==> config.mk <==
export PLATFORM = asap7
export DESIGN_NAME = bullet_engine
export DESIGN_NICKNAME = d
export VERILOG_FILES = /design/src/rtl/bullet_engine.sv
export SDC_FILE = /design/constraint.sdc
export NUM_CORES = 1
export LEC_CHECK = 0
export BUFFER_PORTS_ARGS = -buffer_cell BUFx2_ASAP7_75t_R
export CELL_PAD_IN_SITES_DETAIL_PLACEMENT = 1
export CELL_PAD_IN_SITES_GLOBAL_PLACEMENT = 1
export CORE_ASPECT_RATIO = 0.6
export CORE_UTILIZATION = 30
export CORNER = TC
export CTS_BUF_LIST = BUFx8_ASAP7_75t_R
export DETAILED_ROUTE_END_ITERATION = 7
export PLACE_DENSITY = 0.72
export SETUP_SLACK_MARGIN = 20.0
export SLEW_MARGIN = 40
export SYNTH_ARGS = -nofsm -noshare
export SYNTH_HDL_FRONTEND = slang
export SYNTH_SLANG_ARGS = --single-unit
==> constraint.sdc <==
# times in ps, capacitances in fF
create_clock -name clk_i -period 540 [get_ports clk_i]
set_input_delay 81 -clock clk_i [delete_from_list [all_inputs] [get_ports clk_i]]
set_output_delay 81 -clock clk_i [all_outputs]
set_load 0.5 [all_outputs]
==> src/rtl/bullet_engine.sv <==
// bullet_engine: bullet slot manager.
// Turns each level change of the bullet-rate toggle into one movement step,
// spawns bullets at the player's X on fire button rising edges (subject to a
// step-based cooldown and slot availability) and retires bullets that pass
// the top of the screen. All outputs come straight from registers.
module bullet_engine #(
    parameter int NUM_BULLETS    = 4,
    parameter int X_W            = 10,
    parameter int Y_W            = 10,
    parameter int SPAWN_Y        = 440,
    parameter int STEP           = 4,
    parameter int TOP_Y          = 0,
    parameter int COOLDOWN_STEPS = 8
) (
    input  logic                               clk_i,
    input  logic                               rst_i,
    input  logic                               bullet_update_i,
    input  logic                               fire_i,
    input  logic [X_W-1:0]                     player_x_i,
    output logic [NUM_BULLETS-1:0]             bullet_valid_o,
    output logic [NUM_BULLETS*X_W-1:0]         bullet_x_o,
    output logic [NUM_BULLETS*Y_W-1:0]         bullet_y_o,
    output logic                               fire_ack_o,
    output logic                               fire_drop_o,
    output logic [$clog2(NUM_BULLETS+1)-1:0]   active_count_o
);

    localparam int CNT_W = $clog2(NUM_BULLETS + 1);
    // A zero cooldown still needs a one-bit counter that simply stays at 0.
    localparam int CD_W  = (COOLDOWN_STEPS > 0) ? $clog2(COOLDOWN_STEPS + 1) : 1;

    // Retire threshold is one bit wider than Y so TOP_Y + STEP never wraps.
    localparam logic [Y_W:0]      RETIRE_LIM = (Y_W + 1)'(TOP_Y + STEP);
    localparam logic [Y_W-1:0]    STEP_Y     = Y_W'(STEP);
    localparam logic [Y_W-1:0]    SPAWN_VAL  = Y_W'(SPAWN_Y);
    localparam logic [CD_W-1:0]   CD_LOAD    = CD_W'(COOLDOWN_STEPS);

    // Number of set bits in a slot vector.
    function automatic logic [CNT_W-1:0] popcount(input logic [NUM_BULLETS-1:0] vec);
        logic [CNT_W-1:0] cnt;
        cnt = '0;
        for (int k = 0; k < NUM_BULLETS; k++) begin
            cnt = cnt + CNT_W'(vec[k]);
        end
        return cnt;
    endfunction

    logic                         r_upd_q;
    logic                         r_fire_q;
    logic [NUM_BULLETS-1:0]       r_valid;
    logic [NUM_BULLETS*X_W-1:0]   r_x;
    logic [NUM_BULLETS*Y_W-1:0]   r_y;
    logic [CD_W-1:0]              r_cooldown;
    logic                         r_fire_ack;
    logic                         r_fire_drop;
    logic [CNT_W-1:0]             r_count;

    logic                         w_step;
    logic                         w_fire_rise;
    logic [NUM_BULLETS-1:0]       w_free;
    logic [NUM_BULLETS-1:0]       w_spawn_mask;
    logic                         w_accept;
    logic [NUM_BULLETS-1:0]       w_valid_nxt;
    logic [NUM_BULLETS*X_W-1:0]   w_x_nxt;
    logic [NUM_BULLETS*Y_W-1:0]   w_y_nxt;
    logic [CD_W-1:0]              w_cooldown_nxt;

    assign w_step      = bullet_update_i ^ r_upd_q;
    assign w_fire_rise = fire_i & ~r_fire_q;

    // Free slots are judged on the pre-step state, so a slot retiring this
    // cycle cannot be reused by a simultaneous fire.
    assign w_free       = ~r_valid;
    assign w_spawn_mask = w_free & (~w_free + NUM_BULLETS'(1));
    assign w_accept     = w_fire_rise & (r_cooldown == '0) & (|w_free);

    // Next slot state: move or retire live bullets on a step, then overlay the spawn.
    always_comb begin
        w_valid_nxt = r_valid;
        w_x_nxt     = r_x;
        w_y_nxt     = r_y;
        for (int k = 0; k < NUM_BULLETS; k++) begin
            if (w_step && r_valid[k]) begin
                if ({1'b0, r_y[k*Y_W +: Y_W]} < RETIRE_LIM) begin
                    w_valid_nxt[k] = 1'b0;
                end else begin
                    w_y_nxt[k*Y_W +: Y_W] = r_y[k*Y_W +: Y_W] - STEP_Y;
                end
            end else begin
                w_valid_nxt[k] = r_valid[k];
            end
            if (w_accept && w_spawn_mask[k]) begin
                w_valid_nxt[k]        = 1'b1;
                w_x_nxt[k*X_W +: X_W] = player_x_i;
                w_y_nxt[k*Y_W +: Y_W] = SPAWN_VAL;
            end else begin
                w_x_nxt[k*X_W +: X_W] = w_x_nxt[k*X_W +: X_W];
            end
        end
    end

    // Next cooldown: a spawn reloads it and overrides a same-cycle step decrement.
    always_comb begin
        w_cooldown_nxt = r_cooldown;
        if (w_accept) begin
            w_cooldown_nxt = CD_LOAD;
        end else if (w_step && (r_cooldown != '0)) begin
            w_cooldown_nxt = r_cooldown - CD_W'(1);
        end else begin
            w_cooldown_nxt = r_cooldown;
        end
    end

    // Toggle history follows the input even in reset, so release never fakes a step.
    always_ff @(posedge clk_i) begin
        r_upd_q <= bullet_update_i;
    end

    // Slot, cooldown and output pulse registers with synchronous reset.
    always_ff @(posedge clk_i) begin
        if (rst_i) begin
            r_fire_q    <= 1'b0;
            r_valid     <= '0;
            r_x         <= '0;
            r_y         <= '0;
            r_cooldown  <= '0;
            r_fire_ack  <= 1'b0;
            r_fire_drop <= 1'b0;
            r_count     <= '0;
        end else begin
            r_fire_q    <= fire_i;
            r_valid     <= w_valid_nxt;
            r_x         <= w_x_nxt;
            r_y         <= w_y_nxt;
            r_cooldown  <= w_cooldown_nxt;
            r_fire_ack  <= w_fire_rise & w_accept;
            r_fire_drop <= w_fire_rise & ~w_accept;
            r_count     <= popcount(w_valid_nxt);
        end
    end

    assign bullet_valid_o = r_valid;
    assign bullet_x_o     = r_x;
    assign bullet_y_o     = r_y;
    assign fire_ack_o     = r_fire_ack;
    assign fire_drop_o    = r_fire_drop;
    assign active_count_o = r_count;

endmodule
==> metrics.yaml <==
route.final.wire_length_um: 1540
drive_above_1_share_pct: 45.0
io_pins: 103
grt_max_degree: 43
r2r_slack_ps: 133
antennaDiodeCount: 0
clock-sinks: 87
crit_family: "simple AND/OR/NAND/NOR gates"
path_max_fanout: 16
initial_core_util_pct: 31.0
cp_cell_sequence: "OR3x1 > OR4x2 > OA211x2 > FAx1 > INVx1 > AO21x1 > AND3x1"
worstSetupStartpointType: "flop"
fin_nets: 575
powerDensity_nw_per_um2: 6250
area_growth_pct: 14.3
fin_crit_sh_pct: 75.4
cpPeakStageDelay_ps: 79
final_hold_viol_count: 0
power_mw: 0.442
async_reset_ff_share_pct: 0
rsz0062_at_grt: "false"
cts_max_level: 3
hold_start: "bullet_update_i"
drt-initial-drc-count: 122
drc: 0
seqPwrFrac_pct: 50.4
holdWs_ps: 32.9
ctsRootBufferMaster: "BUFx8"
grt_pass1_vias: 4402
cp_data_required_time_ps: 584
cts_tree: "built"
syn_area_um2: 61.8
reg2reg_depth: 7
cts_setup_buffers: 0
crit_buf_inv: 1
critPathArrivalTime_ps: 451
wl_per_cell_um: 2.39
cts_max_path_buffers: 2
max_slew_margin_pct: 53.6
die_y_um: 13.1
die_area_um2: 269
routabilityCongestion: 0.565
netlist.area_leader.share_pct: 41.0
dieWidth_um: 20.5
ctsResizeCount: 0
layout_common_cells: "94 x BUFx2, 87 x DFFHQNx1, 86 x INVx1"
critical_path.endpoint_type: "flop"
pre_cts_slack_ps: 118
cp_slowest_cell: "DFFHQNx1"
ys.warnings.count: 1
num_vias: 4679
switching_share_pct: 28.9
dr.pass1.iters: 4
clk_pin_slew_worst_paths_ps: 18
fp-row-count: 40
intPower_mw: 0.314
via_per_inst: 7.27
layout_commonest_cell: "BUFx2"
combPwrFrac_pct: 20.8
yosysTopAreaCell: "DFFHQNx1"
synthCells: 479
hp-class: "input port to flop"
slew_viol_final: 0
yosysSeqAreaShare_pct: 41.0
portBuffers: 94
worstHoldEndpoint: "r_upd_q"
cts_hold_buf: 0
ys_ff_latch: 87
final.setup.worst_slack_ps: 133
grt_pass1_wl_um: 2360
clock_latency_ps: 57
fill_cells: 1145
setup_tns_ps: 0
timing_worst_slew_pin_value_ps: 149
critPathKind: "flop to flop"
setup_viol: 0
synth_cell_types: 36
status: "completed"
synth_ff_type: "DFFHQNx1"
power_leakage_nw: 69.7
synth.area.top_cells: "DFFHQNx1 41%, OA211x2 10%, INVx1 5.9%"
worstHoldPathCells: 1
timing.rr.end: "active_count_o[0]"
grt_usage_pct: 6.88
ir_drop_v: 0.00161
power_switching_mw: 0.128
numCtsBuffers: 9
clockPowerShare_pct: 28.8
fmax_mhz: 2460
maxCapViolCount: 0
dp_hpwl_um: 1190
core_um2: 199
fin_skew_ps: 4.70
avgSynthCellArea_um2: 0.129
drtAntennaViolNets: 0
crit-reg2reg-launch: "bullet_valid_o[0]"
period_needed_ps: 407
overflow: 0
## registers in the layout, indices dropped and copies added, names as in the netlist
name and cells:
active_count_o 3, bullet_valid_o 4, bullet_x_o 40, bullet_y_o 32, fire_ack_o 1, fire_drop_o 1, r_cooldown 4, r_fire_q 1
r_upd_q 1
## cell type report
cell class / count / area [um^2] / share of cell area, %
Clock buffer: 9 / 1.57 / 2.23
Clock inverter: 6 / 0.379 / 0.537
Inverter: 87 / 3.86 / 5.47
Multi-Input combinational cell: 272 / 29.8 / 42.2
Sequential cell: 87 / 25.4 / 35.9
Tap cell: 80 / 2.33 / 3.30
Tie cell: 8 / 0.350 / 0.495
Timing Repair Buffer: 95 / 6.94 / 9.82
## power groups by stage
stage	sequential (mW)	combinational (mW)	clock (mW)
finish	0.222	0.0920	0.127
global route	0.223	0.0973	0.135
CTS	0.222	0.0925	0.130
detailed placement	0.229	0.0921	0
global placement	0.229	0.0906	0
floorplan	0.227	0.0725	0
## stage by stage
| stage | instances | utilization [%] | instance area (um^2) |
|---|---|---|---|
| 4_1_cts | 644 | 35.4 | 70.7 |
| 6_report | 644 | 35.4 | 70.7 |
| 5_1_grt | 644 | 35.4 | 70.7 |
| 3_3_place_gp | 629 | 34.4 | 68.7 |
| 2_1_floorplan | 486 | - | 62.1 |
| 3_5_place_dp | 629 | 34.4 | 68.7 |
## how the worst max path moves through the flow
stage                      start                end  cells past startpoint
4_1_cts        bullet_valid_o[0]  active_count_o[0]                      7
3_3_place_gp              fire_i  active_count_o[0]                      8
2_1_floorplan  bullet_valid_o[1]  active_count_o[0]                      9
5_1_grt        bullet_valid_o[0]  active_count_o[0]                      7
6_report       bullet_valid_o[0]  active_count_o[0]                      7
3_5_place_dp              fire_i  active_count_o[0]                      8
## metal layers
metal	part of all wire, %	wire, um	vias to the layer above	global-route usage (%)
M4	11	171	74	3.28
M5	3.3	51	0	1.85
M6	0	0	0	0
M7	0	0	-	0
M3	42	645	285	11.8
M2	44	674	2555	17.0
M1	-	-	1765	-
## Yosys cell counts, types with 5 or more instances
cell type and number:
OR4x1 6, OA21x2 15, DFFHQNx1 87, OR2x2 41
OA211x2 55, BUFx2 25, NOR2x1 13, AND3x1 31
OR3x1 8, NAND3x1 10, AO21x1 5, OR5x1 5
AND4x1 9, AOI211x1 10, NOR3x1 6, AND2x2 17
NAND2x1 15, INVx1 84
## cell families (layout without fill, tap and decap cells)
family | Yosys count | count (layout) | share of synthesized area (%)
and+or+nand+nor | 170 | 170 | 27.2
buffers and inverters | 119 | 197 | 10.6
AOI/OAI and AO/OA | 96 | 96 | 19.4
DFF | 87 | 87 | 41.0
xor gates and xnor gates | 5 | 5 | 1.30
adders and majority gates | 1 | 1 | 0.330
other | 1 | 8 | 0.0708
No activity file was read; power rests on OpenSTA's default activity.
